Note: the PDK is modified. The flow below ran on ASAP7 with modified .lib files, in which the cells' delays, pin capacitances and power were randomly rescaled. The results are therefore not those of the original ASAP7. The other PDK files (.lef, .gds, wire RC) are unchanged.

### src/rtl/cby_cfg_param.sv
// cby_cfg_param: parametrised Y-direction connection block.
//
// Vertical channel tracks pass straight through in both directions. NUM_IPIN grid input pins
// are driven by track multiplexers whose selections are loaded serially through the
// configuration chain (ccff_head -> ccff_tail) into a shadow register and copied into the
// active register on ccff_commit. Routing therefore stays live while a new frame shifts in.
//
// Ports:
//   prog_clk         - configuration clock (only clock)
//   pReset           - asynchronous active-high reset
//   chany_bottom_in  - tracks entering from below
//   chany_top_in     - tracks entering from above
//   ccff_head        - serial configuration data in
//   ccff_en          - shift enable for the shadow chain
//   ccff_commit      - copy shadow into active
//   chany_bottom_out - equals chany_top_in
//   chany_top_out    - equals chany_bottom_in
//   ipin_out         - grid pin drives
//   ccff_tail        - serial data out (last shadow bit)
//   frame_done       - one-cycle pulse after the last shift of a frame
//   cfg_valid        - sticky, set by the first commit after reset
module cby_cfg_param #(
  parameter int unsigned CHAN_WIDTH   = 20,
  parameter int unsigned NUM_IPIN     = 7,
  parameter int unsigned MUX_SIZE     = 8,
  parameter int unsigned TRACK_STRIDE = 6,
  parameter int unsigned PIN_OFFSET   = 1
) (
  input  logic                  prog_clk,
  input  logic                  pReset,
  input  logic [CHAN_WIDTH-1:0] chany_bottom_in,
  input  logic [CHAN_WIDTH-1:0] chany_top_in,
  input  logic                  ccff_head,
  input  logic                  ccff_en,
  input  logic                  ccff_commit,
  output logic [CHAN_WIDTH-1:0] chany_bottom_out,
  output logic [CHAN_WIDTH-1:0] chany_top_out,
  output logic [NUM_IPIN-1:0]   ipin_out,
  output logic                  ccff_tail,
  output logic                  frame_done,
  output logic                  cfg_valid
);

  localparam int unsigned SEL_W = $clog2(MUX_SIZE);
  localparam int unsigned F     = SEL_W + 1;
  localparam int unsigned L     = NUM_IPIN * F;
  localparam int unsigned CNT_W = (L > 1) ? $clog2(L) : 1;
  // Select codes span a power of two; codes at or above MUX_SIZE read a tied-off slot.
  localparam int unsigned NSLOT = 1 << SEL_W;
  localparam logic [CNT_W-1:0] CNT_LAST = CNT_W'(L - 1);

  logic [L-1:0]     sh_q, sh_d;
  logic [L-1:0]     act_q, act_d;
  logic [CNT_W-1:0] bit_cnt_q, bit_cnt_d;
  logic             frame_done_q, frame_done_d;
  logic             cfg_valid_q, cfg_valid_d;
  logic             frame_last;

  assign chany_top_out    = chany_bottom_in;
  assign chany_bottom_out = chany_top_in;

  assign frame_last = (bit_cnt_q == CNT_LAST);

  always_comb begin
    sh_d         = sh_q;
    act_d        = act_q;
    bit_cnt_d    = bit_cnt_q;
    cfg_valid_d  = cfg_valid_q;
    frame_done_d = 1'b0;

    if (ccff_en) begin
      sh_d = {sh_q[L-2:0], ccff_head};
    end

    // Commit captures the pre-edge shadow and restarts the frame count; it also
    // suppresses a frame_done that a simultaneous final shift would have raised.
    if (ccff_commit) begin
      act_d       = sh_q;
      cfg_valid_d = 1'b1;
      bit_cnt_d   = '0;
    end else if (ccff_en) begin
      bit_cnt_d    = frame_last ? '0 : bit_cnt_q + CNT_W'(1);
      frame_done_d = frame_last;
    end
  end

  always_ff @(posedge prog_clk or posedge pReset) begin
    if (pReset) begin
      sh_q         <= '0;
      act_q        <= '0;
      bit_cnt_q    <= '0;
      frame_done_q <= 1'b0;
      cfg_valid_q  <= 1'b0;
    end else begin
      sh_q         <= sh_d;
      act_q        <= act_d;
      bit_cnt_q    <= bit_cnt_d;
      frame_done_q <= frame_done_d;
      cfg_valid_q  <= cfg_valid_d;
    end
  end

  assign ccff_tail  = sh_q[L-1];
  assign frame_done = frame_done_q;
  assign cfg_valid  = cfg_valid_q;

  // Pin muxes: even code 2m takes bottom track t, odd code 2m+1 takes top track t, with
  // t = (p*PIN_OFFSET + m*TRACK_STRIDE) mod CHAN_WIDTH fixed at elaboration.
  for (genvar p = 0; p < NUM_IPIN; p++) begin : g_pin
    logic [NSLOT-1:0] cand;
    logic [SEL_W-1:0] sel;
    logic             en;

    assign en  = act_q[p*F];
    assign sel = act_q[p*F+1 +: SEL_W];

    for (genvar m = 0; m < NSLOT / 2; m++) begin : g_pair
      if (2 * m < MUX_SIZE) begin : g_used
        localparam int unsigned T = (p * PIN_OFFSET + m * TRACK_STRIDE) % CHAN_WIDTH;
        assign cand[2*m]   = chany_bottom_in[T];
        assign cand[2*m+1] = chany_top_in[T];
      end else begin : g_unused
        assign cand[2*m +: 2] = 2'b00;
      end
    end

    assign ipin_out[p] = en & cand[sel];
  end

endmodule

### config.mk
export PLATFORM = asap7
export DESIGN_NAME = cby_cfg_param
export DESIGN_NICKNAME = d
export VERILOG_FILES = /design/src/rtl/cby_cfg_param.sv
export SDC_FILE = /design/constraint.sdc
export NUM_CORES = 1
export LEC_CHECK = 0
export BC_NLDM_LIB_FILES = /design/modified/asap7sc7p5t_AO_RVT_FF_nldm_211120.lib /design/modified/asap7sc7p5t_INVBUF_RVT_FF_nldm_220122.lib /design/modified/asap7sc7p5t_OA_RVT_FF_nldm_211120.lib /design/modified/asap7sc7p5t_SIMPLE_RVT_FF_nldm_211120.lib /design/modified/asap7sc7p5t_SEQ_RVT_FF_nldm_220123.lib
export BUFFER_PORTS_ARGS = -buffer_cell BUFx2_ASAP7_75t_R
export CAP_MARGIN = 20
export CORE_MARGIN = 3
export CORE_UTILIZATION = 25
export CORNER = BC
export DETAILED_ROUTE_END_ITERATION = 10
export RECOVER_POWER = 50
export SETUP_SLACK_MARGIN = 2.0
export SYNTH_ARGS = -nofsm -noshare
export SYNTH_HDL_FRONTEND = slang
export SYNTH_SLANG_ARGS = --single-unit
### constraint.sdc
# times in ps, capacitances in fF
create_clock -name prog_clk -period 109 [get_ports prog_clk]
set_input_delay 21.8 -clock prog_clk [delete_from_list [all_inputs] [get_ports prog_clk]]
set_output_delay 21.8 -clock prog_clk [all_outputs]
set_load 2 [all_outputs]
### asap7_excerpts/config.mk
# Excerpt of asap7/config.mk
# The design's config.mk overrides what is set with ?=.
export DONT_USE_CELLS          = *x1p*_ASAP7* *xp*_ASAP7*
export DONT_USE_CELLS          += SDF* ICG*
export IO_PLACER_H             ?= M4
export IO_PLACER_V             ?= M5
export PLACE_DENSITY ?= 0.60
export MIN_ROUTING_LAYER       ?= M2
export MIN_CLK_ROUTING_LAYER   ?= M4
export MAX_ROUTING_LAYER       ?= M7
### asap7_excerpts/tech.lef
# Excerpt of asap7/lef/asap7_tech_1x_201209.lef
LAYER M1
  TYPE ROUTING ;
  DIRECTION VERTICAL ;
  PITCH 0.036 ;
  WIDTH 0.018 ;
END M1
LAYER M2
  TYPE ROUTING ;
  DIRECTION HORIZONTAL ;
  WIDTH 0.018 ;
  PITCH 0.045 0.036 ;
END M2
LAYER M3
  TYPE ROUTING ;
  DIRECTION VERTICAL ;
  PITCH 0.036 ;
  WIDTH 0.018 ;
END M3
LAYER M4
  TYPE ROUTING ;
  DIRECTION HORIZONTAL ;
  PITCH 0.048 ;
  WIDTH 0.024 ;
END M4
LAYER M5
  TYPE ROUTING ;
  DIRECTION VERTICAL ;
  PITCH 0.048 ;
  WIDTH 0.024 ;
END M5
LAYER M6
  TYPE ROUTING ;
  DIRECTION HORIZONTAL ;
  PITCH 0.064 ;
  WIDTH 0.032 ;
END M6
LAYER M7
  TYPE ROUTING ;
  DIRECTION VERTICAL ;
  PITCH 0.064 ;
  WIDTH 0.032 ;
  TYPE ROUTING ;
  DIRECTION VERTICAL ;
END M7
# Excerpt of asap7/lef/asap7sc7p5t_28_R_1x_220121a.lef
SITE asap7sc7p5t
  CLASS CORE ;
  SIZE 0.054 BY 0.270 ;
END asap7sc7p5t
### asap7_excerpts/setRC.tcl
# Excerpt of asap7/setRC.tcl
# Resistance in kohm and capacitance in fF, per um of wire. Final timing uses extracted values instead.
set_layer_rc -layer M2 -resistance 4.62311E-02 -capacitance 1.84542E-01
set_layer_rc -layer M3 -resistance 3.63251E-02 -capacitance 1.53955E-01
set_layer_rc -layer M4 -resistance 2.03083E-02 -capacitance 1.89434E-01
set_layer_rc -layer M5 -resistance 1.93005E-02 -capacitance 1.71593E-01
set_layer_rc -layer M6 -resistance 1.18619E-02 -capacitance 1.76146E-01
set_layer_rc -layer M7 -resistance 1.25311E-02 -capacitance 1.47030E-01
set_wire_rc -signal -resistance 3.23151E-02 -capacitance 1.73323E-01
set_wire_rc -clock -resistance 5.13971E-02 -capacitance 1.44549E-01
### asap7_excerpts/modified/cells.lib
/* modified .lib (not the original values) */
/* Excerpt of the modified library that the flow read. Cells: for some kinds of gate, the type with
   the most total area after synthesis (run 1). Some cells of the worst setup path after layout (run
   1) are included. Delay tables are given for some arcs of that path, cut to the rows and columns
   near its slews and loads. Where several tables fit an arc's edges, the slowest sets its delay;
   tables that set no delay on this path are left out. Further tables are examples, with their first
   few index points only. All files have the units and conditions of the first. Other cells,
   attributes and tables are omitted. */
/* /design/modified/asap7sc7p5t_AO_RVT_FF_nldm_211120.lib (modified) */
library (asap7sc7p5t_AO_RVT_FF_nldm_211120) {
  delay_model : table_lookup;
  capacitive_load_unit (1,ff);
  leakage_power_unit : "1pW";
  time_unit : "1ps";
  voltage_unit : "1V";
  nom_voltage : 0.77;
  lu_table_template (delay_template_7x7_x1) {
    variable_1 : input_net_transition;
    variable_2 : total_output_net_capacitance;
  }
  cell (AO21x1_ASAP7_75t_R) {
    area : 0.08748;
    leakage_power () {
      value : 63.9718;
    }
    pin (Y) {
      direction : output;
      function : "(A1 * A2) + (B)";
      timing () {
        related_pin : "A1";
        timing_sense : positive_unate;
        timing_type : combinational;
        cell_rise (delay_template_7x7_x1) {
          index_1 ("5, 10, 20");
          index_2 ("0.72, 1.44, 2.88");
          values ( \
            "8.73691, 10.3487, 13.2356", \
            "9.35901, 10.9734, 13.8565", \
            "10.389, 12.0329, 14.9467" \
          );
        }
      }
    }
    pin (A1) {
      direction : input;
      capacitance : 0.558007;
      rise_capacitance : 0.558007;
      fall_capacitance : 0.550437;
    }
    pin (A2) {
      direction : input;
      capacitance : 0.570756;
      rise_capacitance : 0.570756;
      fall_capacitance : 0.570601;
    }
    pin (B) {
      direction : input;
      capacitance : 0.571017;
      rise_capacitance : 0.564136;
      fall_capacitance : 0.571017;
    }
  }
}
/* /design/modified/asap7sc7p5t_INVBUF_RVT_FF_nldm_220122.lib (modified) */
library (asap7sc7p5t_INVBUF_RVT_FF_nldm_211120) {
  lu_table_template (delay_template_7x7_x1) {
    variable_1 : input_net_transition;
    variable_2 : total_output_net_capacitance;
  }
  cell (BUFx2_ASAP7_75t_R) {
    area : 0.0729;
    leakage_power () {
      value : 100.025;
    }
    pin (Y) {
      direction : output;
      function : "A";
    }
    pin (A) {
      direction : input;
      capacitance : 0.640517;
      rise_capacitance : 0.640517;
      fall_capacitance : 0.640144;
    }
  }
  cell (BUFx3_ASAP7_75t_R) {
    area : 0.08748;
    pin (Y) {
      direction : output;
      function : "A";
      timing () {
        related_pin : "A";
        timing_sense : positive_unate;
        timing_type : combinational;
        cell_rise (delay_template_7x7_x1) {
          index_1 ("5, 10, 20");
          index_2 ("1.44, 2.88, 5.76");
          values ( \
            "7.07545, 8.09513, 9.86279", \
            "8.00796, 9.01434, 10.7753", \
            "9.65355, 10.672, 12.4406" \
          );
        }
      }
    }
    pin (A) {
      direction : input;
      capacitance : 0.769799;
      rise_capacitance : 0.769636;
      fall_capacitance : 0.769799;
    }
  }
  cell (INVx1_ASAP7_75t_R) {
    area : 0.04374;
    leakage_power () {
      value : 45.9888;
    }
    pin (Y) {
      direction : output;
      function : "!A";
      timing () {
        related_pin : "A";
        timing_sense : negative_unate;
        timing_type : combinational;
        cell_rise (delay_template_7x7_x1) {
          index_1 ("5, 10, 20");
          index_2 ("0.72, 1.44, 2.88");
          values ( \
            "3.65512, 5.04493, 7.76641", \
            "4.69528, 6.22841, 8.93762", \
            "6.1673, 8.20377, 11.4128" \
          );
        }
      }
    }
    pin (A) {
      direction : input;
      capacitance : 0.64953;
      rise_capacitance : 0.649494;
      fall_capacitance : 0.64953;
    }
  }
}
/* /design/modified/asap7sc7p5t_OA_RVT_FF_nldm_211120.lib (modified) */
library (asap7sc7p5t_OA_RVT_FF_nldm_211120) {
  lu_table_template (delay_template_7x7_x1) {
    variable_1 : input_net_transition;
    variable_2 : total_output_net_capacitance;
  }
  power_lut_template (power_template_7x7_x1) {
    variable_1 : input_transition_time;
    variable_2 : total_output_net_capacitance;
  }
  cell (OA211x2_ASAP7_75t_R) {
    area : 0.11664;
    pin (Y) {
      direction : output;
      function : "(A1 * B * C) + (A2 * B * C)";
      timing () {
        related_pin : "B";
        timing_sense : positive_unate;
        timing_type : combinational;
        when : "(A1 * A2 * C)";
        cell_fall (delay_template_7x7_x1) {
          index_1 ("5, 10");
          index_2 ("1.44, 2.88");
          values ( \
            "17.1325, 19.0614", \
            "18.1935, 20.1202" \
          );
        }
      }
    }
    pin (A1) {
      direction : input;
      capacitance : 0.562813;
      rise_capacitance : 0.558105;
      fall_capacitance : 0.562813;
    }
    pin (A2) {
      direction : input;
      capacitance : 0.593236;
      rise_capacitance : 0.59287;
      fall_capacitance : 0.593236;
    }
    pin (B) {
      direction : input;
      capacitance : 0.454498;
      rise_capacitance : 0.454498;
      fall_capacitance : 0.447503;
    }
    pin (C) {
      direction : input;
      capacitance : 0.465151;
      rise_capacitance : 0.465151;
      fall_capacitance : 0.456708;
    }
  }
  cell (OA21x2_ASAP7_75t_R) {
    area : 0.10206;
    leakage_power () {
      value : 92.3465;
    }
    pin (Y) {
      direction : output;
      function : "(A1 * B) + (A2 * B)";
      internal_power () {
        related_pin : "B";
        when : "(!A1 * A2)";
        rise_power (power_template_7x7_x1) {
          index_1 ("5, 10");
          index_2 ("1.44, 2.88");
          values ( \
            "0.225522, 0.235959", \
            "0.219394, 0.229138" \
          );
        }
      }
    }
    pin (A1) {
      direction : input;
      capacitance : 0.643091;
      rise_capacitance : 0.634525;
      fall_capacitance : 0.643091;
    }
    pin (A2) {
      direction : input;
      capacitance : 0.67443;
      rise_capacitance : 0.67443;
      fall_capacitance : 0.674358;
    }
    pin (B) {
      direction : input;
      capacitance : 0.661774;
      rise_capacitance : 0.661774;
      fall_capacitance : 0.654422;
    }
  }
  cell (OAI21x1_ASAP7_75t_R) {
    area : 0.11664;
    pin (Y) {
      direction : output;
      function : "(!A1 * !A2) + (!B)";
      timing () {
        related_pin : "A1";
        timing_sense : negative_unate;
        timing_type : combinational;
        cell_rise (delay_template_7x7_x1) {
          index_1 ("5, 10, 20");
          index_2 ("0.72, 1.44");
          values ( \
            "5.10815, 6.39183", \
            "6.11678, 7.38032", \
            "7.80007, 9.36292" \
          );
        }
      }
    }
    pin (A1) {
      direction : input;
      capacitance : 1.28878;
      rise_capacitance : 1.28878;
      fall_capacitance : 1.27392;
    }
    pin (A2) {
      direction : input;
      capacitance : 1.12208;
      rise_capacitance : 1.12071;
      fall_capacitance : 1.12208;
    }
    pin (B) {
      direction : input;
      capacitance : 1.43405;
      rise_capacitance : 1.4334;
      fall_capacitance : 1.43405;
    }
  }
}
/* /design/modified/asap7sc7p5t_SIMPLE_RVT_FF_nldm_211120.lib (modified) */
library (asap7sc7p5t_SIMPLE_RVT_FF_nldm_250407) {
  lu_table_template (delay_template_7x7) {
    variable_1 : input_net_transition;
    variable_2 : total_output_net_capacitance;
  }
  power_lut_template (power_template_7x7) {
    variable_1 : input_transition_time;
    variable_2 : total_output_net_capacitance;
  }
  cell (AND2x2_ASAP7_75t_R) {
    area : 0.08748;
    cell_leakage_power : 148.051;
    leakage_power () {
      value : 148.051;
    }
    pin (Y) {
      direction : output;
      function : "(A * B)";
    }
    pin (A) {
      direction : input;
      capacitance : 0.441111;
      rise_capacitance : 0.441111;
      fall_capacitance : 0.432304;
    }
    pin (B) {
      direction : input;
      capacitance : 0.450069;
      rise_capacitance : 0.449388;
      fall_capacitance : 0.450069;
    }
  }
  cell (AND4x2_ASAP7_75t_R) {
    area : 0.11664;
    pin (Y) {
      direction : output;
      function : "(A * B * C * D)";
      timing () {
        related_pin : "A";
        timing_sense : positive_unate;
        timing_type : combinational;
        cell_rise (delay_template_7x7) {
          index_1 ("5, 10");
          index_2 ("1.44, 2.88");
          values ( \
            "18.8353, 21.4235", \
            "19.7645, 22.3497" \
          );
        }
      }
    }
    pin (A) {
      direction : input;
      capacitance : 0.512341;
      rise_capacitance : 0.511499;
      fall_capacitance : 0.512341;
    }
    pin (B) {
      direction : input;
      capacitance : 0.478641;
      rise_capacitance : 0.478641;
      fall_capacitance : 0.470118;
    }
    pin (C) {
      direction : input;
      capacitance : 0.476866;
      rise_capacitance : 0.476866;
      fall_capacitance : 0.468068;
    }
    pin (D) {
      direction : input;
      capacitance : 0.490696;
      rise_capacitance : 0.490696;
      fall_capacitance : 0.481159;
    }
  }
  cell (NAND2x1_ASAP7_75t_R) {
    area : 0.08748;
    cell_leakage_power : 82.5158;
    leakage_power () {
      value : 82.5158;
    }
    pin (Y) {
      direction : output;
      function : "(!A) + (!B)";
      timing () {
        related_pin : "A";
        timing_sense : negative_unate;
        timing_type : combinational;
        cell_fall (delay_template_7x7) {
          index_1 ("5, 10, 20");
          index_2 ("0.72, 1.44");
          values ( \
            "5.55588, 7.02584", \
            "6.39619, 8.02814", \
            "7.47871, 9.3612" \
          );
        }
      }
      internal_power () {
        related_pin : "B";
        rise_power (power_template_7x7) {
          index_1 ("5, 10");
          index_2 ("0.72, 1.44, 2.88");
          values ( \
            "0.391078, 0.427575, 0.460968", \
            "0.356686, 0.388351, 0.425181" \
          );
        }
      }
    }
    pin (A) {
      direction : input;
      capacitance : 0.863184;
      rise_capacitance : 0.863184;
      fall_capacitance : 0.836248;
    }
    pin (B) {
      direction : input;
      capacitance : 0.86444;
      rise_capacitance : 0.863152;
      fall_capacitance : 0.86444;
    }
  }
  cell (NOR3x1_ASAP7_75t_R) {
    area : 0.16038;
    cell_leakage_power : 80.4879;
    leakage_power () {
      value : 80.4879;
    }
    pin (Y) {
      direction : output;
      function : "(!A * !B * !C)";
      timing () {
        related_pin : "A";
        timing_sense : negative_unate;
        timing_type : combinational;
        cell_rise (delay_template_7x7) {
          index_1 ("5, 10, 20");
          index_2 ("0.72, 1.44, 2.88");
          values ( \
            "6.02517, 7.87895, 11.4428", \
            "7.24887, 9.12749, 12.7013", \
            "8.79491, 11.2679, 15.3662" \
          );
        }
      }
    }
    pin (A) {
      direction : input;
      capacitance : 1.06207;
      rise_capacitance : 1.06207;
      fall_capacitance : 1.05858;
    }
    pin (B) {
      direction : input;
      capacitance : 1.0334;
      rise_capacitance : 0.996943;
      fall_capacitance : 1.0334;
    }
    pin (C) {
      direction : input;
      capacitance : 1.00433;
      rise_capacitance : 0.963902;
      fall_capacitance : 1.00433;
    }
  }
  cell (OR3x1_ASAP7_75t_R) {
    area : 0.08748;
    cell_leakage_power : 122.315;
    leakage_power () {
      value : 122.315;
    }
    pin (Y) {
      direction : output;
      function : "(A) + (B) + (C)";
      timing () {
        related_pin : "A";
        timing_sense : positive_unate;
        timing_type : combinational;
        cell_rise (delay_template_7x7) {
          index_1 ("5, 10, 20");
          index_2 ("0.72, 1.44, 2.88");
          values ( \
            "5.69175, 6.87768, 9.10051", \
            "6.49355, 7.68098, 9.90808", \
            "7.58875, 8.79328, 11.0509" \
          );
        }
      }
    }
    pin (A) {
      direction : input;
      capacitance : 0.568715;
      rise_capacitance : 0.568715;
      fall_capacitance : 0.567646;
    }
    pin (B) {
      direction : input;
      capacitance : 0.533473;
      rise_capacitance : 0.52327;
      fall_capacitance : 0.533473;
    }
    pin (C) {
      direction : input;
      capacitance : 0.562253;
      rise_capacitance : 0.550852;
      fall_capacitance : 0.562253;
    }
  }
  cell (TIEHIx1_ASAP7_75t_R) {
    area : 0.04374;
    cell_leakage_power : 1.28862;
    leakage_power () {
      value : 1.28862;
    }
    pin (H) {
      direction : output;
      function : "1";
    }
  }
  cell (XNOR2x2_ASAP7_75t_R) {
    area : 0.16038;
    cell_leakage_power : 142.016;
    leakage_power () {
      value : 142.016;
    }
    pin (Y) {
      direction : output;
      function : "(A * B) + (!A * !B)";
      timing () {
        related_pin : "A";
        timing_sense : non_unate;
        timing_type : combinational;
        cell_rise (delay_template_7x7) {
          index_1 ("5, 10, 20");
          index_2 ("1.44, 2.88, 5.76");
          values ( \
            "16.5882, 18.4022, 21.6588", \
            "17.5126, 19.3308, 22.5842", \
            "19.1303, 20.9462, 24.208" \
          );
        }
      }
    }
    pin (A) {
      direction : input;
      capacitance : 0.898259;
      rise_capacitance : 0.892939;
      fall_capacitance : 0.898259;
    }
    pin (B) {
      direction : input;
      capacitance : 0.841902;
      rise_capacitance : 0.841902;
      fall_capacitance : 0.76212;
    }
  }
}
/* /design/modified/asap7sc7p5t_SEQ_RVT_FF_nldm_220123.lib (modified) */
library (asap7sc7p5t_SEQ_RVT_FF_nldm_220123) {
  lu_table_template (delay_template_7x7) {
    variable_1 : input_net_transition;
    variable_2 : total_output_net_capacitance;
  }
  power_lut_template (passive_power_template_7x1) {
    variable_1 : input_transition_time;
  }
  cell (DFFASRHQNx1_ASAP7_75t_R) {
    area : 0.37908;
    leakage_power () {
      value : 160.164;
    }
    pin (QN) {
      direction : output;
      function : "IQN";
      timing () {
        related_pin : "CLK";
        timing_sense : non_unate;
        timing_type : rising_edge;
        cell_rise (delay_template_7x7) {
          index_1 ("5, 10");
          index_2 ("0.72, 1.44");
          values ( \
            "27.7079, 30.3569", \
            "28.8443, 31.5007" \
          );
        }
      }
    }
    pin (CLK) {
      direction : input;
      capacitance : 0.437742;
      rise_capacitance : 0.437742;
      fall_capacitance : 0.437573;
      internal_power () {
        when : "(!D * !RESETN * !SETN * !QN)";
        rise_power (passive_power_template_7x1) {
          index_1 ("5, 10");
          values ( \
            "0.331155, 0.326363" \
          );
        }
      }
    }
    pin (D) {
      direction : input;
      capacitance : 0.542383;
      rise_capacitance : 0.542383;
      fall_capacitance : 0.539845;
    }
    pin (RESETN) {
      direction : input;
      capacitance : 0.698531;
      rise_capacitance : 0.698531;
      fall_capacitance : 0.696264;
    }
    pin (SETN) {
      direction : input;
      capacitance : 1.01308;
      rise_capacitance : 1.01104;
      fall_capacitance : 1.01308;
    }
    ff (IQN,IQNN) {
      clear : "!SETN";
      clocked_on : "CLK";
      next_state : "!D";
      preset : "!RESETN";
    }
  }
}
Results with the modified .lib:
; After elaboration in Yosys (flattened, before gate mapping)
; Cells that the tools add are included.
[classes]
addsub = 1
n_lt_le_gt_ge = 7
n_eq_ne = 1
muxes = 19
bitwise_logic = 7
n_reduce_logical = 1
[op_table]
columns = cell, n
row1 = $lt A3 B4 Y1 const B, 7
row2 = $bmux W1 S3, 7
row3 = $mux W5, 3
row4 = $mux W1, 9
row5 = $and A1 B1 Y1, 7
row6 = $add A5 B1 Y5 const B, 1
row7 = $eq A5 B5 Y1 const B, 1
row8 = $reduce_bool A2 Y1, 1
[word_totals]
reg_bits = 63
inputBits = 45
out_inout_bits = 50
elab_cells = 41

; Depth between registers and ports, before layout
; Gate-level depths: netlist (run 1).
[depth]
ltp_word = 4
ltp_mapped = 5
ltp_nobuf = 4

; Least setup slack after synthesis (run 1)
; Ideal clock, no wire load.
[synth_path]
kind = reg-to-output
from = register act_q[25]
to = output ipin_out[6]
t_arrival_ps = 89.1
required_time_ps = 87.2
setup_slack_ps = -1.9
stages_incl_launch_ff = 5
path_buffers = 0
cell_sequence = DFFASRHQNx1 NAND2x1 OA211x2 OAI21x1 AND4x2
[synth_between]
elab_chain_cells = 3
[synth_lines]
columns = item, line_no
row1 = start: declaration, 53  ; logic [L-1:0] act_q, act_d;
row2 = start signal: assignment, 96  ; act_q <= act_d;
row3 = $bmux W1 S3, 127  ; assign ipin_out[p] = en & cand[sel];
row4 = $mux W1 (not written as such), 127
row5 = $and A1 B1 Y1, 127
row6 = end: declaration, 38  ; output logic [NUM_IPIN-1:0] ipin_out,
; Every way passes these cells. The select of a mux whose other input is x is not followed.

; Worst setup path in the final report (run 1)
[layout_path]
from = register act_q[17]
to = output ipin_out[4]
; The elaborated chain is that of the path after synthesis.

; The excerpt's cells in the synthesized netlist (run 1)
[synth_cells_by_type]
columns = lib_cell, n, total_area_um2
row1 = DFFASRHQNx1, 63, 23.882
row2 = NAND2x1, 71, 6.211
row3 = OA21x2, 57, 5.817
row4 = BUFx2, 49, 3.572
row5 = INVx1, 54, 2.362
row6 = OA211x2, 15, 1.750
row7 = OR3x1, 17, 1.487
row8 = AND2x2, 16, 1.400
row9 = AO21x1, 16, 1.400
row10 = AND4x2, 7, 0.816
row11 = OAI21x1, 7, 0.816
row12 = BUFx3, 3, 0.262
row13 = NOR3x1, 1, 0.160
row14 = XNOR2x2, 1, 0.160
row15 = TIEHIx1, 1, 0.044
row16 = other types (5), 8, 0.773
row17 = all cells, 386, 50.913

; Worst setup path after layout (run 1), arc by arc
; Extracted parasitics: loads include the wires, and delays are computed at the effective capacitance, not at the whole load.
[layout_launch]
kind = reg-to-output
launch_clk_at_ps = 26.7
[layout_arcs]
columns = lib_cell, pins, edge_in_out, input_wire_delay_ps, input_transition_ps, fanout, load_fF, arc_delay_ps, out_arrival_ps
row1 = DFFASRHQNx1, CLK -> QN, rise -> rise, 0.0, 7.9, 1, 0.80, 28.7, 55.4
row2 = BUFx3, A -> Y, rise -> rise, 0.1, 10.3, 7, 4.90, 10.1, 65.5
row3 = NAND2x1, A -> Y, rise -> fall, 0.6, 8.5, 1, 0.60, 5.9, 72.1
row4 = OA211x2, B -> Y, fall -> fall, 0.1, 5.7, 1, 1.42, 17.2, 89.4
row5 = OAI21x1, A1 -> Y, fall -> rise, 0.1, 7.4, 1, 0.68, 5.5, 95.0
row6 = AND4x2, A -> Y, rise -> rise, 0.1, 7.0, 1, 1.10, 18.5, 113.6
row7 = BUFx3, A -> Y, rise -> rise, 0.2, 8.4, 1, 2.48, 8.3, 122.1
[layout_path_end]
t_arrival_ps = 122.4
required_time_ps = 87.2
setup_slack_ps = -35.2

Results with the modified .lib:
==> results of run 1 <==
## cell families (layout without fill, tap and decap cells)
group,Yosys count,in the layout
buffers and inverters,108,195
AO/OA/AOI/OAI,98,98
AND/OR/NAND/NOR,115,115
flip-flops,63,63
XOR/XNOR,1,1
other,1,63
## Yosys cell counts
master	instances	area (um^2)
AND2x2	16	1.40
AND4x2	7	0.816
AND5x1	1	0.117
AO21x1	16	1.40
AOI21x1	3	0.350
BUFx2	49	3.57
BUFx3	3	0.262
DFFASRHQNx1	63	23.9
INVx1	54	2.36
INVx2	2	0.117
NAND2x1	71	6.21
NOR2x1	1	0.0875
NOR3x1	1	0.160
OA211x2	15	1.75
OA21x2	57	5.82
OAI21x1	7	0.816
OR3x1	17	1.49
OR4x1	1	0.102
TIEHIx1	1	0.0437
XNOR2x2	1	0.160
## final cells by class
cell class,instances,area (um^2)
fillers,965,132
well taps,102,2.97
multi-input cells,214,20.7
tie cells,63,2.76
clock buffers,14,1.33
inverters,56,2.46
repair buffers,124,9.62
clock inverters,1,0.0583
flip-flops and latches,63,23.9
## power by group through the flow
stage | clock, mW | sequential (mW) | combinational, mW
4_1_cts | 0.693 | 1.04 | 0.965
6_report | 0.680 | 1.04 | 0.955
3_5_place_dp | 0 | 1.05 | 0.941
3_3_place_gp | 0 | 1.05 | 0.934
2_1_floorplan | 0 | 1.06 | 0.652
5_1_grt | 0.719 | 1.05 | 1.00
## registers in the layout (all words and copies together), names as in the netlist
name	count
act_q	28
sh_q	28
bit_cnt_q	5
cfg_valid	1
frame_done	1
## per-layer routing
layer	vias to the layer above	routed length, um	share of wire
M7	-	0	0
M6	0	0	0
M5	0	89	0.073
M4	60	121	0.099
M3	161	547	0.45
M2	1944	467	0.38
M1	1428	-	-
## worst paths after layout
check | start | endpoint | slack [ps]
max | act_q[17] | ipin_out[4] | -35
min | ccff_head | sh_q[0] | 3
max reg2reg | bit_cnt_q[0] | bit_cnt_q[2] | 17
min reg2reg | cfg_valid | cfg_valid | 27
max in group asynchronous | pReset | act_q[10] | 51
min in group asynchronous | pReset | act_q[21] | 19
## metrics by stage
step	utilization	cell area (um^2)	power (mW)	setup TNS, ps
after global routing	0.326	63.8	2.77	-278
after floorplan	-	53.6	1.71	-0.0604
after global placement	0.318	62.3	1.98	-41.2
final	0.326	63.8	2.67	-243
after detailed placement	0.318	62.3	1.99	-47.0
after CTS	0.326	63.8	2.70	-252
## worst register-to-register path, delay by kind of cell, from the launching register on
family	cells	stage delay [ps]
DFF	1	37
AOI/OAI and AO/OA	2	26
and+or+nand+nor	1	19
## what timing repair did
item	in CTS	in global routing
hold endpoints to repair	0	0
pin swaps	0	1
endpoints found under the setup margin	7	7
setup buffers	0	1
hold buffers	0	0
gates resized for setup	7	0
==> results.toml, run 1 <==
[die]
core-area_um2 = 196
dieHeight_um = 20.3
initial_utilization = 0.260
die_w_um = 20.3
die_area_um2 = 411
rows = 51
io_pins = 95

[cells_and_area]
antenna_cells = 0
syn2layout_area_growth_pct = 25.2
drive_gt1_frac = 0.441
instances_no_fill = 637
layout.nets = 576
final_common_cell = "BUFx2"
layout_common_cells = "92 x BUFx2, 71 x NAND2x1, 63 x DFFASRHQNx1, 63 x TIEHIx1, 57 x OA21x2"

[setup_path]
slowest_delay_ps = 29
start_kind = "flip-flop"
path_max_fanout = 7
cp_num_buf_inv = 2
critical-path-top-delay-family = "flip-flops"
end_kind = "primary output"
r2r_cells = 3
slowest_stage = "DFFASRHQNx1"
cp.required_ps = 87
cp.depth = 6
arrival_ps = 122
cp_common_cell = "BUFx3"
crit_chain = "BUFx3 -> NAND2x1 -> OA211x2 -> OAI21x1 -> AND4x2 -> BUFx3"
crit_type = "flip-flop to primary output"

[synth]
ys_warn_count = 1
synth_comb_area_leader = "simple AND/OR/NAND/NOR gates"
synth_cells = 386
synth_compound_area_frac = 0.199
synthXorXnorAreaFrac = 0.00315
synth_adder_area_share = 0
synth-simple-area-share = 0.204
synthDistinctLibCells = 20
synth-seq-cells = 63
syn_area_um2 = 50.9
synth.yosys.seq_area_share = 0.469
avgSynthCellArea_um2 = 0.132

[run_status]
status = "finished with violations"
failed_checks = "negative setup slack"

[placed_design]
dpl.cell_count = 621
port_buffers = 94
pre_cts_slack_ps = -7.11
place_congestion = 0.509
dpl.hpwl_um = 986

[timing]
finalCritPeriodShare = 1.32
timing.fmax_mhz = 6930
period_needed_ps = 144
tightestPinTransition_ps = 144
worst_hold_slack_ps = 2.91
finalClockSkew_ps = 1.76
hold_viol_final = 0
finalSetupViolCount = 7
slew_violations = 0
rsz0062_at_grt = "true"
slew-limit-headroom = 0.549
fin_ws_ps = -35.2

[route]
ant_nets = 0
routed_wl_um = 1230
drc = 0
vias_per_cell = 5.64
initialDrtViolationCount = 70
dr.pass1.iters = 3
wire_per_inst_um = 1.92
vias = 3593

[power_and_ir_drop]
internal-power_mw = 1.96
power_frac_seq = 0.389
clkPwrFrac = 0.254
p_switching_mw = 0.716
power_leakage_nw = 36.2
pwr-share-comb = 0.357
power_density_nw_per_um2 = 41900
vdd_drop_max_mv = 9.49
swShare = 0.268

[grt]
grtUsagem4 = 0.0196
grt_remaining_overflow = 0
m2_usage = 0.0726
m3_usage = 0.0677
grt_usage = 0.0361
grt_pass1_wl_um = 1860
grt_pass1_vias = 3462
grt_max_degree = 64
busiest_layer = "M2"

[worst_hold_path]
worstHoldPathCells = 2
min_path_type = "input pin to flip-flop"

[flow_run]
drv_cap = 0

[clock_network]
cts_tree = "built"
ctsRootBufferMaster = "BUFx4"
clock_latency_ps = 27
cts.path.max_buffers = 2
numClockSinks = 63
clkTransAtPathRegs_ps = 9
cts_inserted_buffers = 9
cts_max_level = 3
Note: power is estimated with default switching activity, not from simulation.
==> run 2, diff against run 1 <==
--- a/config.mk
+++ b/config.mk
@@ -6,12 +6,13 @@
 export NUM_CORES = 1
 export LEC_CHECK = 0
 export BC_NLDM_LIB_FILES = /design/modified/asap7sc7p5t_AO_RVT_FF_nldm_211120.lib /design/modified/asap7sc7p5t_INVBUF_RVT_FF_nldm_220122.lib /design/modified/asap7sc7p5t_OA_RVT_FF_nldm_211120.lib /design/modified/asap7sc7p5t_SIMPLE_RVT_FF_nldm_211120.lib /design/modified/asap7sc7p5t_SEQ_RVT_FF_nldm_220123.lib
-export BUFFER_PORTS_ARGS = -buffer_cell BUFx2_ASAP7_75t_R
+export BUFFER_PORTS_ARGS = -buffer_cell BUFx4_ASAP7_75t_R
 export CAP_MARGIN = 20
 export CORE_MARGIN = 3
 export CORE_UTILIZATION = 25
 export CORNER = BC
 export DETAILED_ROUTE_END_ITERATION = 10
+export PLACE_DENSITY = 0.58
 export RECOVER_POWER = 50
 export SETUP_SLACK_MARGIN = 2.0
 export SYNTH_ARGS = -nofsm -noshare
Results with the modified .lib:
==> run 2 against run 1 <==
The run still ends with negative setup slack unresolved. Final cell count decreased by 0.16%. Register-to-register slack got worse by 2 ps. Sequential power hardly changed. Die area unchanged. Global-route usage grew 0.10 points. Highest routed layer unchanged. Worst hold slack gained 0.73 ps.
==> results.toml, run 2 (synthesized netlist as in run 1, its figures left out) <==
[timing]
slew_violations = 0
finalCritPeriodShare = 1.36
period_needed_ps = 148
tightestPinTransition_ps = 120
rsz0062_at_grt = "true"
slew-limit-headroom = 0.626
fin_ws_ps = -39.2
finalSetupViolCount = 7
hold_viol_final = 0
finalClockSkew_ps = 1.42
timing.fmax_mhz = 6750

[grt]
grtUsagem4 = 0.0199
m3_usage = 0.0689
grt_max_degree = 60
grt_pass1_wl_um = 1920
busiest_layer = "M2"
grt_pass1_vias = 3527
grt_remaining_overflow = 0
m2_usage = 0.0731
grt_usage = 0.0371

[die]
die_area_um2 = 411
core-area_um2 = 196
rows = 51
io_pins = 95
initial_utilization = 0.260
die_w_um = 20.3
dieHeight_um = 20.3

[setup_path]
crit_type = "flip-flop to primary output"
r2r-start = "bit_cnt_q[0]"
path_max_fanout = 4
r2r_end = "frame_done"
crit_start = "act_q[21]"
cp.required_ps = 87
arrival_ps = 126
end_kind = "primary output"
start_kind = "flip-flop"
r2r_cells = 2
reg2reg_slack_ps = 16

[route]
wire_per_inst_um = 1.97
drc = 0
ant_nets = 0
dr.pass1.iters = 4
initialDrtViolationCount = 44
vias_per_cell = 5.70
routed_wl_um = 1250
vias = 3623

[clock_network]
cts_inserted_buffers = 9
ctsRootBufferMaster = "BUFx4"
cts_tree = "built"
numClockSinks = 63
cts.path.max_buffers = 2
clock_latency_ps = 27
clkTransAtPathRegs_ps = 9
cts_max_level = 3

[placed_design]
dpl.hpwl_um = 994
port_buffers = 94
dpl.cell_count = 616
place_congestion = 0.504

[worst_hold_path]
min_path_type = "input pin to async pin"

[cells_and_area]
antenna_cells = 0
syn2layout_area_growth_pct = 31.4
instances_no_fill = 636
drive_gt1_frac = 0.444
layout_common_cells = "96 x BUFx4, 70 x NAND2x1, 63 x DFFASRHQNx1, 63 x TIEHIx1, 57 x OA21x2"
layout.nets = 574
final_common_cell = "BUFx4"
top_regs = "act_q x28, sh_q x28, bit_cnt_q x5"

[power_and_ir_drop]
total_power_mw = 2.89
power_leakage_nw = 40.5
power_density_nw_per_um2 = 43300
vdd_drop_max_mv = 8.53

[flow_run]
drv_cap = 0

[run_status]
failed_checks = "negative setup slack"
status = "finished with violations"
[run 2: what timing repair did]
action / in CTS / in global routing
pin swaps: 14 / 7
gates resized for setup: 12 / 3
hold buffers: 1 / 0
setup endpoints to repair: 7 / 7
endpoints found under the hold margin: 4 / 0
setup buffers: 2 / 1
[run 2: worst max path at each step]
stage	endpoint	slack (ps)
2_1_floorplan	ipin_out[6]	-0.06
3_3_place_gp	ipin_out[0]	-11
3_5_place_dp	ipin_out[4]	-12
4_1_cts	ipin_out[0]	-41
5_1_grt	ipin_out[5]	-43
6_report	ipin_out[5]	-39
[run 2: critical path: stages (launching register included)]
cell and delay [ps]:
DFFASRHQNx1 32, BUFx3 10, NAND2x1 6, OA211x2 17, OAI21x1 6, AND4x2 20
BUFx6f 8
[run 2: power breakdown]
group | internal [mW] | switching [mW] | total [mW]
clock network | 0.486 | 0.288 | 0.774
registers | 0.941 | 0.0961 | 1.04
logic | 0.722 | 0.361 | 1.08
[run 2: area by class of cell]
class | instances | area, um^2
Clock buffer | 14 | 1.46
Clock inverter | 2 | 0.146
Fill cell | 947 | 129
Inverter | 56 | 2.48
Multi-Input combinational cell | 214 | 20.7
Sequential cell | 63 | 23.9
Tap cell | 102 | 2.97
Tie cell | 63 | 2.76
Timing Repair Buffer | 122 | 12.5
[run 2: routing by layer]
layer / up-vias / wire (um)
M4: 68 / 112
M5: 0 / 99
M2: 1978 / 462
M1: 1425 / -
M3: 152 / 580
M6: 0 / 0
M7: - / 0
[run 2: through the flow]
stage | cell area [um^2] | util | hold WS [ps] | TNS (ps) | setup WS (ps)
final | 66.9 | 0.342 | 3.64 | -252 | -39.2
after global routing | 66.9 | 0.342 | 2.93 | -284 | -43.4
after CTS | 66.8 | 0.342 | 4.54 | -267 | -40.9
after detailed placement | 64.7 | 0.331 | 27.5 | -68.2 | -12.2
after global placement | 64.7 | 0.331 | 27.2 | -62.3 | -10.7
after floorplan | 53.6 | - | 24.1 | -0.0604 | -0.0604
